## src/rtl/offset_to_vector_assembler_pkg.sv

```systemverilog
// -----------------------------------------------------------------------------
// offset_to_vector_assembler_pkg
// Shared definitions for the byte-offset <-> byte-enable mapping used by the
// load read-return path (this block) and the store encoding side.
//   - default geometry: offset width, lanes per word, bits per lane
//   - state_t: assembler FSM states
//   - range_to_vector(): contiguous lane mask for begin..end, 0 if begin > end
// -----------------------------------------------------------------------------
package offset_to_vector_assembler_pkg;

   localparam int DEF_OFFSET_SIZE = 2;
   localparam int DEF_VECTOR_SIZE = 4;   // always 2**DEF_OFFSET_SIZE
   localparam int DEF_BYTE_WIDTH  = 8;

   typedef enum logic [1:0] {
      IDLE    = 2'd0,
      COLLECT = 2'd1,
      DONE    = 2'd2
   } state_t;

   function automatic logic [DEF_VECTOR_SIZE-1:0] range_to_vector(
      input logic [DEF_OFFSET_SIZE-1:0] begin_off,
      input logic [DEF_OFFSET_SIZE-1:0] end_off
   );
      logic [DEF_VECTOR_SIZE-1:0] mask;
      mask = '0;
      if (begin_off <= end_off) begin
         for (int i = 0; i < DEF_VECTOR_SIZE; i++) begin
            if ((i >= int'(begin_off)) && (i <= int'(end_off))) begin
               mask[i] = 1'b1;
            end
         end
      end
      return mask;
   endfunction

endpackage

```

## src/rtl/offset_to_vector_assembler_mask.sv

```systemverilog
// -----------------------------------------------------------------------------
// offset_range_mask
// Combinational begin/end offset to contiguous byte-enable generator.
// Ports:
//   begin_offset  first lane of the range
//   end_offset    last lane of the range, inclusive
//   vector        one bit per lane, set for begin..end; all zero if begin > end
// -----------------------------------------------------------------------------
module offset_range_mask
   import offset_to_vector_assembler_pkg::*;
#(
   parameter int OFFSET_SIZE = DEF_OFFSET_SIZE,
   parameter int VECTOR_SIZE = DEF_VECTOR_SIZE
)(
   input  logic [OFFSET_SIZE-1:0] begin_offset,
   input  logic [OFFSET_SIZE-1:0] end_offset,
   output logic [VECTOR_SIZE-1:0] vector
);

   logic legal;
   assign legal = (begin_offset <= end_offset);

   for (genvar gi = 0; gi < VECTOR_SIZE; gi++) begin : g_lane
      localparam logic [OFFSET_SIZE-1:0] LANE = OFFSET_SIZE'(gi);
      assign vector[gi] = legal && (LANE >= begin_offset) && (LANE <= end_offset);
   end

endmodule

```

## src/rtl/offset_to_vector_assembler.sv

```systemverilog
// -----------------------------------------------------------------------------
// offset_to_vector_assembler
// Read-return path from the byte-serial memory controller to the load port.
// Takes a begin/end lane range, collects one byte per handshake into the
// addressed lanes of a word, and hands word + byte-enable vector to the core.
// Ports:
//   clk, rst                       clock, synchronous active-high reset
//   req_valid/req_ready            range handshake (begin_offset, end_offset)
//   byte_valid/byte_ready          data byte handshake (byte_data)
//   word_valid/word_ready          result handshake (word_data, vector, error)
//   error                          begin > end; no bytes are consumed
// Optional build macro LOAD_ALIGN_EN: adds req_signed and presents word_data
// right-justified (lane begin at bit 0), zero- or sign-extended from lane end.
// VECTOR_SIZE must equal 2**OFFSET_SIZE.
// -----------------------------------------------------------------------------
module offset_to_vector_assembler
   import offset_to_vector_assembler_pkg::*;
#(
   parameter int OFFSET_SIZE = DEF_OFFSET_SIZE,
   parameter int VECTOR_SIZE = DEF_VECTOR_SIZE,
   parameter int BYTE_WIDTH  = DEF_BYTE_WIDTH
)(
   input  logic                              clk,
   input  logic                              rst,
   input  logic                              req_valid,
   output logic                              req_ready,
   input  logic [OFFSET_SIZE-1:0]            begin_offset,
   input  logic [OFFSET_SIZE-1:0]            end_offset,
`ifdef LOAD_ALIGN_EN
   input  logic                              req_signed,
`endif
   input  logic                              byte_valid,
   output logic                              byte_ready,
   input  logic [BYTE_WIDTH-1:0]             byte_data,
   output logic                              word_valid,
   input  logic                              word_ready,
   output logic [VECTOR_SIZE*BYTE_WIDTH-1:0] word_data,
   output logic [VECTOR_SIZE-1:0]            vector,
   output logic                              error
);

   localparam int WORD_WIDTH = VECTOR_SIZE * BYTE_WIDTH;

   state_t                  state_reg, state_next;
   logic [OFFSET_SIZE-1:0]  counter_reg, end_reg;
   logic [WORD_WIDTH-1:0]   word_reg, word_next;
   logic [VECTOR_SIZE-1:0]  vector_reg, range_mask;
   logic                    error_reg;
   logic                    range_illegal, req_fire, byte_fire, last_byte;

   assign range_illegal = (begin_offset > end_offset);
   assign req_fire      = req_valid && req_ready;
   assign byte_fire     = byte_valid && byte_ready;
   assign last_byte     = (counter_reg == end_reg);

   offset_range_mask #(
      .OFFSET_SIZE (OFFSET_SIZE),
      .VECTOR_SIZE (VECTOR_SIZE)
   ) u_mask (
      .begin_offset (begin_offset),
      .end_offset   (end_offset),
      .vector       (range_mask)
   );

   always_ff @(posedge clk) begin
      if (rst) state_reg <= IDLE;
      else     state_reg <= state_next;
   end

   always_comb begin
      state_next = state_reg;
      req_ready  = 1'b0;
      byte_ready = 1'b0;
      word_valid = 1'b0;
      case (state_reg)
         IDLE: begin
            req_ready = 1'b1;
            // An illegal range skips collection and reports immediately.
            if (req_valid) state_next = range_illegal ? DONE : COLLECT;
         end
         COLLECT: begin
            byte_ready = 1'b1;
            if (byte_valid && last_byte) state_next = DONE;
         end
         DONE: begin
            word_valid = 1'b1;
            if (word_ready) state_next = IDLE;
         end
         default: state_next = IDLE;
      endcase
   end

   // Incoming byte lands only in the lane the counter points at.
   for (genvar gi = 0; gi < VECTOR_SIZE; gi++) begin : g_write
      localparam logic [OFFSET_SIZE-1:0] LANE = OFFSET_SIZE'(gi);
      assign word_next[gi*BYTE_WIDTH +: BYTE_WIDTH] =
         (counter_reg == LANE) ? byte_data : word_reg[gi*BYTE_WIDTH +: BYTE_WIDTH];
   end

   always_ff @(posedge clk) begin
      if (rst) begin
         counter_reg <= '0;
         end_reg     <= '0;
         word_reg    <= '0;
         vector_reg  <= '0;
         error_reg   <= 1'b0;
      end else begin
         if (req_fire) begin
            word_reg    <= '0;
            vector_reg  <= range_mask;
            error_reg   <= range_illegal;
            counter_reg <= begin_offset;
            end_reg     <= end_offset;
         end
         if (byte_fire) begin
            word_reg <= word_next;
            // Stop at end: end <= VECTOR_SIZE-1 so the counter never wraps.
            if (!last_byte) counter_reg <= counter_reg + 1'b1;
         end
         if (word_valid && word_ready) error_reg <= 1'b0;
      end
   end

   assign vector = vector_reg;
   assign error  = error_reg;

`ifdef LOAD_ALIGN_EN
   logic                    signed_reg;
   logic [OFFSET_SIZE-1:0]  begin_reg, span;
   logic [VECTOR_SIZE-1:0]  lane_msb, lane_fill;
   logic                    sign_bit;
   logic [WORD_WIDTH-1:0]   shifted, fill_bits;

   always_ff @(posedge clk) begin
      if (rst) begin
         signed_reg <= 1'b0;
         begin_reg  <= '0;
      end else if (req_fire) begin
         signed_reg <= req_signed;
         begin_reg  <= begin_offset;
      end
   end

   // Lanes outside the range are zero, so a logical shift leaves the upper
   // part zero-filled; sign fill is OR-ed in above the last valid lane.
   assign span     = end_reg - begin_reg;
   assign shifted  = word_reg >> (begin_reg * BYTE_WIDTH);
   assign sign_bit = signed_reg && lane_msb[end_reg];

   for (genvar gi = 0; gi < VECTOR_SIZE; gi++) begin : g_align
      localparam logic [OFFSET_SIZE-1:0] LANE = OFFSET_SIZE'(gi);
      assign lane_msb[gi]  = word_reg[gi*BYTE_WIDTH + BYTE_WIDTH - 1];
      assign lane_fill[gi] = (LANE > span);
      assign fill_bits[gi*BYTE_WIDTH +: BYTE_WIDTH] = {BYTE_WIDTH{sign_bit && lane_fill[gi]}};
   end

   assign word_data = (state_reg == DONE && !error_reg) ? (shifted | fill_bits) : word_reg;
`else
   assign word_data = word_reg;
`endif

endmodule

```

## config.mk

```make
export PLATFORM = ihp-sg13g2
export DESIGN_NAME = offset_to_vector_assembler
export DESIGN_NICKNAME = d
export VERILOG_FILES = /design/src/rtl/offset_to_vector_assembler_pkg.sv /design/src/rtl/offset_to_vector_assembler_mask.sv /design/src/rtl/offset_to_vector_assembler.sv
export SDC_FILE = /design/constraint.sdc
export NUM_CORES = 1
export LEC_CHECK = 0
export ABC_AREA = 0
export ABC_CLOCK_PERIOD_IN_PS = 1300
export BUFFER_PORTS_ARGS = -buffer_cell sg13g2_buf_4
export CAP_MARGIN = 20
export CORE_MARGIN = 20
export CORE_UTILIZATION = 54
export CTS_CLUSTER_SIZE = 5
export DETAILED_ROUTE_END_ITERATION = 7
export GPL_TIMING_DRIVEN = 1
export PLACE_DENSITY = 0.85
export SETUP_SLACK_MARGIN = 0.3
export SLEW_MARGIN = 10
export SYNTH_ARGS = -nofsm -noshare
export SYNTH_HDL_FRONTEND = slang
export SYNTH_SLANG_ARGS = --single-unit
```

## constraint.sdc

```tcl
create_clock -name clk -period 1.3 [get_ports clk]
set_clock_uncertainty 0.15 [all_clocks]
set_input_delay 0 -clock clk [delete_from_list [all_inputs] [get_ports clk]]
set_output_delay 0 -clock clk [all_outputs]
set_load 0.02 [all_outputs]
```

## Word level (Yosys, flattened, before mapping)

Index checks and enable logic that the tools add are counted.

| word-level totals | value |
|---|---|
| register bits after elaboration | 43 |
| input bits | 17 |
| output and inout port bits | 40 |
| logic and storage cells | 67 |

| cells by class | value |
|---|---|
| add/sub/neg operators | 1 |
| magnitude comparators | 8 |
| equal/unequal tests | 13 |
| multiplexer cells | 17 |
| reductions and logical operators | 19 |

Operators with widths:

| cell | count |
|---|---|
| 32-bit 2-to-1 mux | 2 |
| 8-bit 2-to-1 mux | 4 |
| 2-bit 2-to-1 mux | 7 |
| 1-bit logical AND | 10 |
| 2-bit by 1-bit != test with 1-bit output (second input constant) | 4 |
| 2-bit AND reduction | 4 |
| 2-bit == test (second input constant) | 3 |
| 2-bit != test (second input constant) | 3 |
| 2-bit one-hot mux with 3 select lines | 1 |
| 2-bit by 1-bit == test with 1-bit output (second input constant) | 2 |
| 1-bit by 2-bit greater-or-equal comparator with 1-bit output (first input constant) | 2 |
| 2-bit <= comparator (first input constant) | 2 |
| 2-bit zero test | 2 |
| 1-bit 2-to-1 mux | 3 |
| 3-bit AND reduction | 1 |
| 2-bit by 1-bit adder with 2-bit output (second input constant) | 1 |
| 2-bit == test | 1 |
| 2-bit greater-or-equal comparator (first input constant) | 1 |
| 2-bit greater-than comparator | 1 |
| 1-bit by 2-bit <= comparator with 1-bit output (first input constant) | 1 |
| 2-bit <= comparator | 1 |
| 2-bit nonzero test | 1 |
| 2-bit OR reduction | 1 |

## Logic depth before layout (Yosys ltp)

Gate-level depths: netlist of run 1.

| depth | value |
|---|---|
| word-level depth | 6 |
| mapped depth | 6 |
| depth with buffers taken out | 4 |

## Hierarchy

A second synthesis of run 1 with hierarchy kept.

| unflattened totals | value |
|---|---|
| cell total of the unflattened synthesis | 208 |
| area, all modules | 3971.7 um^2 |

Modules (own cells, without submodules):

| module | instances | cells an instance | area an instance (um^2) | sequential area each (um^2) |
|---|---|---|---|---|
| offset_to_vector_assembler | 1 | 202 | 3902.7 | 2106.5 |
| offset_range_mask | 1 | 6 | 68.9 | 0.0 |

## Worst setup path before layout of run 1

No wires, ideal clock.

| timing | value |
|---|---|
| kind | reg2reg |
| start | register state_reg[0] |
| end | register word_reg[10] (netlist: word_data[10]) |
| setup time | 0.118 ns |
| arrival | 0.779 ns |
| data required time | 1.032 ns |
| slack | 0.252 ns |
| cell stages (with the launch flop) | 6 |
| buffers on the path | 1 |
| period minus slack after synthesis | 1.048 ns |
| path through | dfrbpq_1 > buf_8 > nand3b_1 > o21ai_1 > nand2_2 > mux2_1 |

| between the ends | value |
|---|---|
| cells in the longest elaborated chain, start to end | 5 |
| elaborated cells between the ends (all ways) | 10 |
| those cells by class | eq/ne: 2; mux: 3; reduce/logical: 5 |

Ends and longest elaborated chain:

| element | line | source |
|---|---|---|
| start: declaration | offset_to_vector_assembler.sv:44 | `state_t state_reg, state_next;` |
| start signal: assignment | offset_to_vector_assembler.sv:67 | `else state_reg <= state_next;` |
| 2-bit by 1-bit == test with 1-bit output / 2-bit zero test (equally long branches) | offset_to_vector_assembler.sv:75 | `case (state_reg)` |
| 1-bit 2-to-1 mux | offset_to_vector_assembler.sv:75 |  |
| 1-bit logical AND, on equally long branches | offset_to_vector_assembler.sv:53, offset_to_vector_assembler.sv:52 |  |
| 2-bit by 1-bit != test with 1-bit output (no line) / 2-bit nonzero test (equally long branches) | - |  |
| 2-bit AND reduction (no line) | - |  |
| end signal: assignment | offset_to_vector_assembler.sv:116 | `word_reg <= word_next;` |
| end: declaration | offset_to_vector_assembler.sv:46 | `logic [WORD_WIDTH-1:0] word_reg, word_next;` |

Parallel ways exist; a longest one is shown, timed or not.
A chain may end at the register's enable or synchronous reset.

## Final worst setup path of run 1

| timing | value |
|---|---|
| start | register counter_reg[1] |
| end | register word_reg[4] (netlist: word_data[4]) |

| between the ends | value |
|---|---|
| cells in the longest elaborated chain, start to end | 3 |

Ends and longest elaborated chain:

| element | line | source |
|---|---|---|
| start: declaration | offset_to_vector_assembler.sv:45 | `logic [OFFSET_SIZE-1:0] counter_reg, end_reg;` |
| start signal: assignment | offset_to_vector_assembler.sv:112 | `counter_reg <= begin_offset;` |
| start signal: assignment | offset_to_vector_assembler.sv:118 | `if (!last_byte) counter_reg <= counter_reg + 1'b1;` |
| 2-bit zero test | offset_to_vector_assembler.sv:97 | `(counter_reg == LANE) ? byte_data : word_reg[gi*BYTE_WIDTH +: BYTE_WIDTH];` |
| 2-bit by 1-bit != test with 1-bit output (no line) | - |  |
| 2-bit AND reduction (no line) | - |  |

Every way passes these cells.

==> results of run 1 <==
==> worst min-delay path by stage <==
stage,from,slack (ns),endpoint,cells past startpoint
after floorplan,end_offset[0],-0.04,end_reg[0],2
after detailed placement,end_offset[0],0.04,end_reg[0],3
after CTS,rst,-0.13,word_data[28],3
after global routing,end_offset[1],0.03,end_reg[1],4
final,rst,0.03,word_data[24],4
after global placement,end_offset[0],0.04,end_reg[0],3
==> power by group through the flow <==
stage                     Sequential, µW  Combinational (µW)  Clock [µW]
after detailed placement            1880                 339           0
after floorplan                     1890                 214           0
final                               1870                 514         575
after CTS                           1860                 431         565
after global routing                1870                 540         626
after global placement              1880                 332           0
==> cell families after synthesis <==
| family | count (synthesis) | synth area share [%] |
|---|---|---|
| and+or+nand+nor | 79 | 18.65 |
| xor gates and xnor gates | 3 | 1.122 |
| muxes | 32 | 14.95 |
| DFF | 43 | 54.25 |
| buffers and inverters | 24 | 5.280 |
| AOI/OAI and AO/OA | 23 | 5.559 |
| other | 1 | 0.1869 |
==> Yosys cell counts <==
cell type,instances
dfrbpq_1,43
nor2b_1,34
mux2_1,32
inv_1,13
a21oi_1,10
o21ai_1,10
nand2_1,8
nor2_1,8
nor3_1,8
nand3_1,6
nand2_2,4
buf_1,3
buf_4,3
xnor2_1,3
a22oi_1,2
dlygate4sd2_1,2
nand2b_1,2
nand3b_1,2
nand4_1,2
nor4_1,2
a21o_1,1
and3_1,1
and4_1,1
buf_2,1
buf_8,1
inv_2,1
nand2b_2,1
tiehi,1
==> through the flow <==
step	hold WS, ns	worst slack (ns)	instance area [µm²]	power, µW
floorplan	-0.04424	0.2561	4191	2105
global placement	0.03592	0.1220	4988	2214
detailed placement	0.03795	0.1138	4988	2221
CTS	-0.1322	0.2495	5666	2859
global route	0.03090	0.006532	5902	3032
finish	0.03440	0.06438	5902	2955
==> layout make-up <==
cell class                 count  area (µm²)
sequential                    43        2112
multi-input combinational    137        1689
timing repair buffer         114        1548
fill                         184       803.8
tie                           43       312.1
clock buffer                   9       130.6
inverter                      14       83.46
clock inverter                 5       27.22
==> tightest hold or removal path: cells and delay by family <==
kind / cells / cell delay (ns)
buffers and inverters: 2 / 0.20
muxes: 1 / 0.11
and+or+nand+nor: 1 / 0.06
==> per-layer routing <==
layer / routed length [µm] / global-route usage (%) / up-vias
Metal4: 879 / 0.3311 / 0
Metal2: 5804 / 22.94 / 979
Metal1: - / - / 1002
Metal5: 0 / 0 / -
Metal3: 3883 / 11.50 / 110
==> repair_timing <==
item                                   CTS  global route
setup buffers                           11            16
endpoints found under the hold margin   43             2
hold buffers                            15             1
setup endpoints to repair               45            45
gates resized for setup                 26            19
pin swaps                                8            21
==> metrics.txt, run 1 <==
internal power=2375 µW; #FFs+latches synth=43; initial antenna violation count=0; endpoints failing hold=0; Crit path buffers/inverters=2; num ports=57; Fmax achieved=809.3 MHz; post-route setup TNS=0 ns; routed via count=2,091; largest net degree at the start of global routing=9; Initial Utilization=57.90%; Core Area=6706 µm²; share of layout cells above drive strength 1=31.23%; clock slew at reported path FFs=0.05 ns; WS Path Type=reg2reg; Placer Congestion=0.5022; # diodes=0; R2R cell count=6; Syn-to-layout area delta=52.01%; Crit path required time=1.26 ns; total wire length=10,570 µm; Die X=124.8 µm; status=completed; Critical path destination=word_data[4]; RSZ-0062 raised after global routing=yes; vias in the first global route=2,052; Unique masters post-synth=28; Die Span Y=124.8 µm; register area share after synthesis=54.25%; row cnt=21; post-synth top area share=54.25%; Final Util=88.01%; switching share of total power=19.62%; via/cell ratio=5.729; Sink Count=43; worst hold path type=in2reg; post-synthesis area per instance=18.94 µm²; Well Taps=0; Crit Reg-Reg Startpoint=counter_reg[1]; Cell Area, Synth=3883 µm²; Detail Route Antenna Nets=0; worst skew pair latency=0.23 ns; Gate power share=17.4%; CTS Buffer Depth=2; Psw=579.7 µW; Critical Path Source Type=flip-flop; Final setup viols=0; slowest CP cell=dfrbpq_2; Max Slew Vio Count=0; CP startpoint=counter_reg[1]; Tmin final=1.236 ns; GRT Util Overall=8.313%; max-capacitance violation count=0; CTS tree=done; clock network fraction of total power=19.5%; max reg flops=32; drc violations=0; Final nets=379; Yosys top cell by area=dfrbpq_1; Die Area=15,570 µm²; CTS root buffer=buf_4; Peak supply drop=3.028 mV; port buffer count=56; Worst path depth=6; sequential power share=63.1%; Crit. End Element=flip-flop; Pwr Density=500.6 nW/µm²; slowest stage delay, CP=0.21 ns; DP Wirelength=6111 µm; most frequent cells in the layout=buf_4, tiehi, dfrbpq_1; DR pass1 iterations=4; WL per Instance=28.95 µm; Tcrit/Tclk final=95.05%; yosys warns=1; Leak=0.1114 µW; initial DRC count=167; max-fanout violation count=0; first-pass GRT wire length=14,240 µm; placed insts=308; Worst Max-Slew Pin Slew=0.2114 ns; Finished Layout Cells=365; Max transition margin=91.57%; most common cell after layout, fill and taps aside=buf_4; H-Tree Level Count=3; cells along the critical path=buf_1, nand3b_1, o21ai_1, nand2_2, buf_4, mux2_1; R2R Setup Slk=0.06 ns; Num CTS Buffers=9; critical path arrival=1.20 ns; GRT overflow=0; cells after synthesis=205; Top Family by Delay on Critical Path=simple AND/OR/NAND/NOR gates; worst r2r dst=word_data[4]; CP max FO=4; leading post-synthesis cells by cell area=dfrbpq_1, mux2_1, nor2b_1, a21oi_1, o21ai_1
Power figures use the tool's default switching activity.
==> inputs of run 2 (changes only) <==
--- a/config.mk
+++ b/config.mk
@@ -10,11 +10,11 @@
 export BUFFER_PORTS_ARGS = -buffer_cell sg13g2_buf_4
 export CAP_MARGIN = 20
 export CORE_MARGIN = 20
-export CORE_UTILIZATION = 54
+export CORE_UTILIZATION = 34
 export CTS_CLUSTER_SIZE = 5
 export DETAILED_ROUTE_END_ITERATION = 7
 export GPL_TIMING_DRIVEN = 1
-export PLACE_DENSITY = 0.85
+export PLACE_DENSITY = 0.58
 export SETUP_SLACK_MARGIN = 0.3
 export SLEW_MARGIN = 10
 export SYNTH_ARGS = -nofsm -noshare
==> run 2 against run 1 <==
Critical path depth decreased by 1. Clock-buffer cell count stayed put. Critical path type unchanged. Highest routed layer is now Metal5. Utilization is 34 points lower. Via count fell by 13%. Final cell count is 1.6% lower. Final area shrank 0.89%. Sequential power is essentially flat. Die area rose by 38%. First-iteration DRC count fell by 53%. Flip-flop and latch count unchanged. Non-clock buffer count is 6 lower. Wire length down 22%.
==> metrics.txt, run 2 (synthesis results as in run 1) <==
first-pass GRT wire length=12,420 µm; Tcrit/Tclk final=86.59%; via/cell ratio=5.042; Finished Layout Cells=359; CTS tree=done; row cnt=27; clock slew at reported path FFs=0.04 ns; Die Span Y=146.9 µm; initial antenna violation count=0; Peak supply drop=6.316 mV; Initial Utilization=35.70%; most frequent cells in the layout=buf_4, tiehi, dfrbpq_1; Detail Route Antenna Nets=0; H-Tree Level Count=3; DP Wirelength=6058 µm; GRT Util Overall=5.293%; Core Area=10,880 µm²; Final nets=373; WL per Instance=22.87 µm; Die Area=21,570 µm²; R2R Setup Slk=0.17 ns; drc violations=0; final instance area=5850 µm²; dpl cell area=5022 µm²; Max transition margin=91.81%; Die X=146.9 µm; Placer Congestion=0.5219; worst hold path type=in2reg; # diodes=0; routed via count=1,810; critical path arrival=1.09 ns; status=completed; final worst slack=0.1743 ns; Final setup viols=0; max reg flops=32; endpoints failing hold=0; Crit. End Element=flip-flop; Well Taps=0; Crit path required time=1.26 ns; Leak=0.3538 µW; share of layout cells above drive strength 1=31.48%; max-capacitance violation count=0; most common cell after layout, fill and taps aside=buf_4; worst skew pair latency=0.23 ns; hold path depth=4; DR pass1 iterations=4; largest net degree at the start of global routing=9; Critical Path Source Type=flip-flop; WS Path Type=reg2reg; Worst Max-Slew Pin Slew=0.2053 ns; CTS root buffer=buf_4; RSZ-0062 raised after global routing=yes; vias in the first global route=1,987; total wire length=8209 µm; Max Slew Vio Count=0; GRT overflow=0; Tmin final=1.126 ns; initial DRC count=78; Pwr Density=496.7 nW/µm²; Syn-to-layout area delta=50.65%; Sink Count=43; post-route setup TNS=0 ns; port buffer count=56; placed insts=312; num ports=57; max-fanout violation count=0; Num CTS Buffers=9; R2R cell count=5; CP max FO=5; Placement Setup Slack=0.08129 ns; Fmax achieved=888.4 MHz; CTS Buffer Depth=2; Final Util=53.79%
[run 2: layout make-up]
type	count	area (µm²)
timing repair buffer	108	1482
clock inverter	5	27.22
inverter	14	92.53
fill	609	5026
tie	43	312.1
multi-input combinational	137	1693
clock buffer	9	130.6
sequential	43	2112
[run 2: path summary, 6_finish.rpt]
path                     start            end
hold / removal             rst  word_data[11]
setup / recovery  state_reg[0]  word_data[15]
hold reg to reg      vector[2]      vector[2]
setup reg to reg  state_reg[0]  word_data[15]
[run 2: critical path: stages (launching register included)]
cell and delay (ns):
dfrbpq_2 0.22, nand3b_1 0.14, o21ai_1 0.16, nand2_2 0.10, buf_2 0.10, mux2_1 0.13
[run 2: timing repair]
| action | in CTS | in global routing |
|---|---|---|
| pin swaps | 20 | 17 |
| gates resized for setup | 33 | 14 |
| setup buffers | 14 | 3 |
| endpoints found under the setup margin | 44 | 46 |
| hold buffers | 16 | 0 |
| endpoints found under the hold margin | 43 | 0 |
[run 2: report_power, final]
| group | switching (µW) | internal, µW |
|---|---|---|
| Combinational | 211 | 261 |
| Clock | 305 | 266 |
| Sequential | 20.8 | 1840 |
[run 2: through the flow]
step / hold slack, ns / total power [µW]
after detailed placement: 0.04526 / 2228
after global placement: 0.04677 / 2227
after floorplan: -0.04424 / 2105
final: 0.03343 / 2906
after CTS: 0.01750 / 2908
after global routing: 0.02791 / 3020
[run 2: per-layer routing]
metal	vias to the layer above	wire length [µm]	GRT usage, %
Metal1	987	-	-
Metal2	804	4442	13.34
Metal3	17	3658	8.426
Metal4	2	97	0
Metal5	-	12	0
==> inputs of run 3 (changes only) <==
--- a/config.mk
+++ b/config.mk
@@ -11,10 +11,11 @@
 export CAP_MARGIN = 20
 export CORE_MARGIN = 20
 export CORE_UTILIZATION = 34
-export CTS_CLUSTER_SIZE = 5
+export CTS_CLUSTER_SIZE = 8
 export DETAILED_ROUTE_END_ITERATION = 7
 export GPL_TIMING_DRIVEN = 1
 export PLACE_DENSITY = 0.58
+export RECOVER_POWER = 25
 export SETUP_SLACK_MARGIN = 0.3
 export SLEW_MARGIN = 10
 export SYNTH_ARGS = -nofsm -noshare
==> run 3 against run 2 <==
Final cell count unchanged. Wire length about the same. First-iteration DRC count decreased by 14%. Critical path type unchanged. Highest routed layer unchanged.
==> metrics.txt, run 3 (synthesis results as in run 1) <==
status=completed; CP max FO=5; WS Path Type=reg2reg; row cnt=27; endpoints failing hold=0; Tmin final=1.126 ns; Die Span Y=146.9 µm; CTS tree=done; initial DRC count=67; H-Tree Level Count=3; Crit path required time=1.26 ns; max reg flops=32; Num CTS Buffers=9; Metal4 Wirelength=97 µm; most common cell after layout, fill and taps aside=buf_4; Initial Utilization=35.70%; num ports=57; Peak supply drop=6.225 mV; most frequent cells in the layout=buf_4, tiehi, buf_1; Placer Congestion=0.5219; slowest CP cell=dfrbpq_2; clock slew at reported path FFs=0.04 ns; Syn-to-layout area delta=46.92%; GRT overflow=0; DP Wirelength=6058 µm; drc violations=0; Leak=0.3563 µW; Detail Route Antenna Nets=0; total wire length=8211 µm; RSZ-0062 raised after global routing=yes; slowest stage delay, CP=0.22 ns; Well Taps=0; Metal3 wire length=3650 µm; largest net degree at the start of global routing=9; CTS root buffer=buf_4; Die X=146.9 µm; WL per Instance=22.87 µm; share of layout cells above drive strength 1=25.91%; port buffer count=56; # diodes=0; post-route setup TNS=0 ns; Tcrit/Tclk final=86.59%; Final setup viols=0; critical path arrival=1.09 ns; via/cell ratio=5.031; Worst Max-Slew Pin Slew=0.2046 ns; Fmax achieved=888.4 MHz; GRT Util Overall=5.293%; Final Util=52.45%; Pwr Density=508.0 nW/µm²; Critical Path Source Type=flip-flop; DR pass1 iterations=4; Metal2 WL=4450 µm; Die Area=21,570 µm²; routed via count=1,806; Final nets=373; initial antenna violation count=0; worst hold path type=in2reg; worst skew pair latency=0.23 ns; Max Slew Vio Count=0; max-fanout violation count=0; Crit. End Element=flip-flop; cells along the critical path=nand3b_1, o21ai_1, nand2_2, buf_2, mux2_1; vias in the first global route=1,987; Core Area=10,880 µm²; Sink Count=43; first-pass GRT wire length=12,420 µm; Max transition margin=91.84%; worst hold slack=0.03320 ns; CTS Buffer Depth=2; max-capacitance violation count=0
## run 3: cell types whose count changed in the layout (fill, tap and decap cells not counted)
cell / previous run / this run
buf_1: 21 / 41
buf_4: 67 / 47
## run 3: metal layers
| layer | track usage, % | vias up | part of all wire (%) |
|---|---|---|---|
| Metal1 | - | 988 | - |
| Metal2 | 13.34 | 799 | 54 |
| Metal3 | 8.426 | 17 | 44 |
| Metal4 | 0 | 2 | 1.2 |
| Metal5 | 0 | - | 0.15 |
## run 3: per-stage QoR
step                      power (µW)  worst slack (ns)  cell area [µm²]  cells
after floorplan                 2105            0.2561             4191    247
after global placement          2227           0.08998             5022    312
after detailed placement        2228           0.08129             5022    312
after CTS                       2908            0.2360             5744    356
after global routing            3012            0.1337             5704    359
final                           2898            0.1743             5704    359
## run 3: final timing paths
kind	start	to	slack (ns)	depth (start not counted)
setup reg to reg	state_reg[0]	word_data[15]	0.17	5
hold reg to reg	vector[2]	vector[2]	0.15	2
setup / recovery	state_reg[0]	word_data[15]	0.17	5
hold / removal	rst	word_data[11]	0.03	4
## run 3: timing repair
action                                  in CTS  in global routing
pin swaps                                   20                 17
setup buffers                               14                  3
gates resized for setup                     33                 14
endpoints found under the hold margin       43                  0
endpoints found under the setup margin      44                 46
hold buffers                                16                  0
## run 3: area by class of cell
class / count / area [µm²]
flip-flops and latches: 43 / 2112
clock inverters: 5 / 27.22
fillers: 628 / 5171
multi-input cells: 137 / 1693
tie cells: 43 / 312.1
repair buffers: 108 / 1337
inverters: 14 / 92.53
clock buffers: 9 / 130.6
## run 3: report_power, final
group,internal [µW],switching (µW),total (µW)
sequential,1840,20.2,1860
combinational,254,211,465
clock,266,305,571
## run 3: worst max-delay path: cells and delay by family, from the launching register on
family                 cells  cell delay [ns]
AOI/OAI and AO/OA          1             0.16
buffers and inverters      1             0.10
DFF                        1             0.22
and+or+nand+nor            2             0.24
muxes                      1             0.13
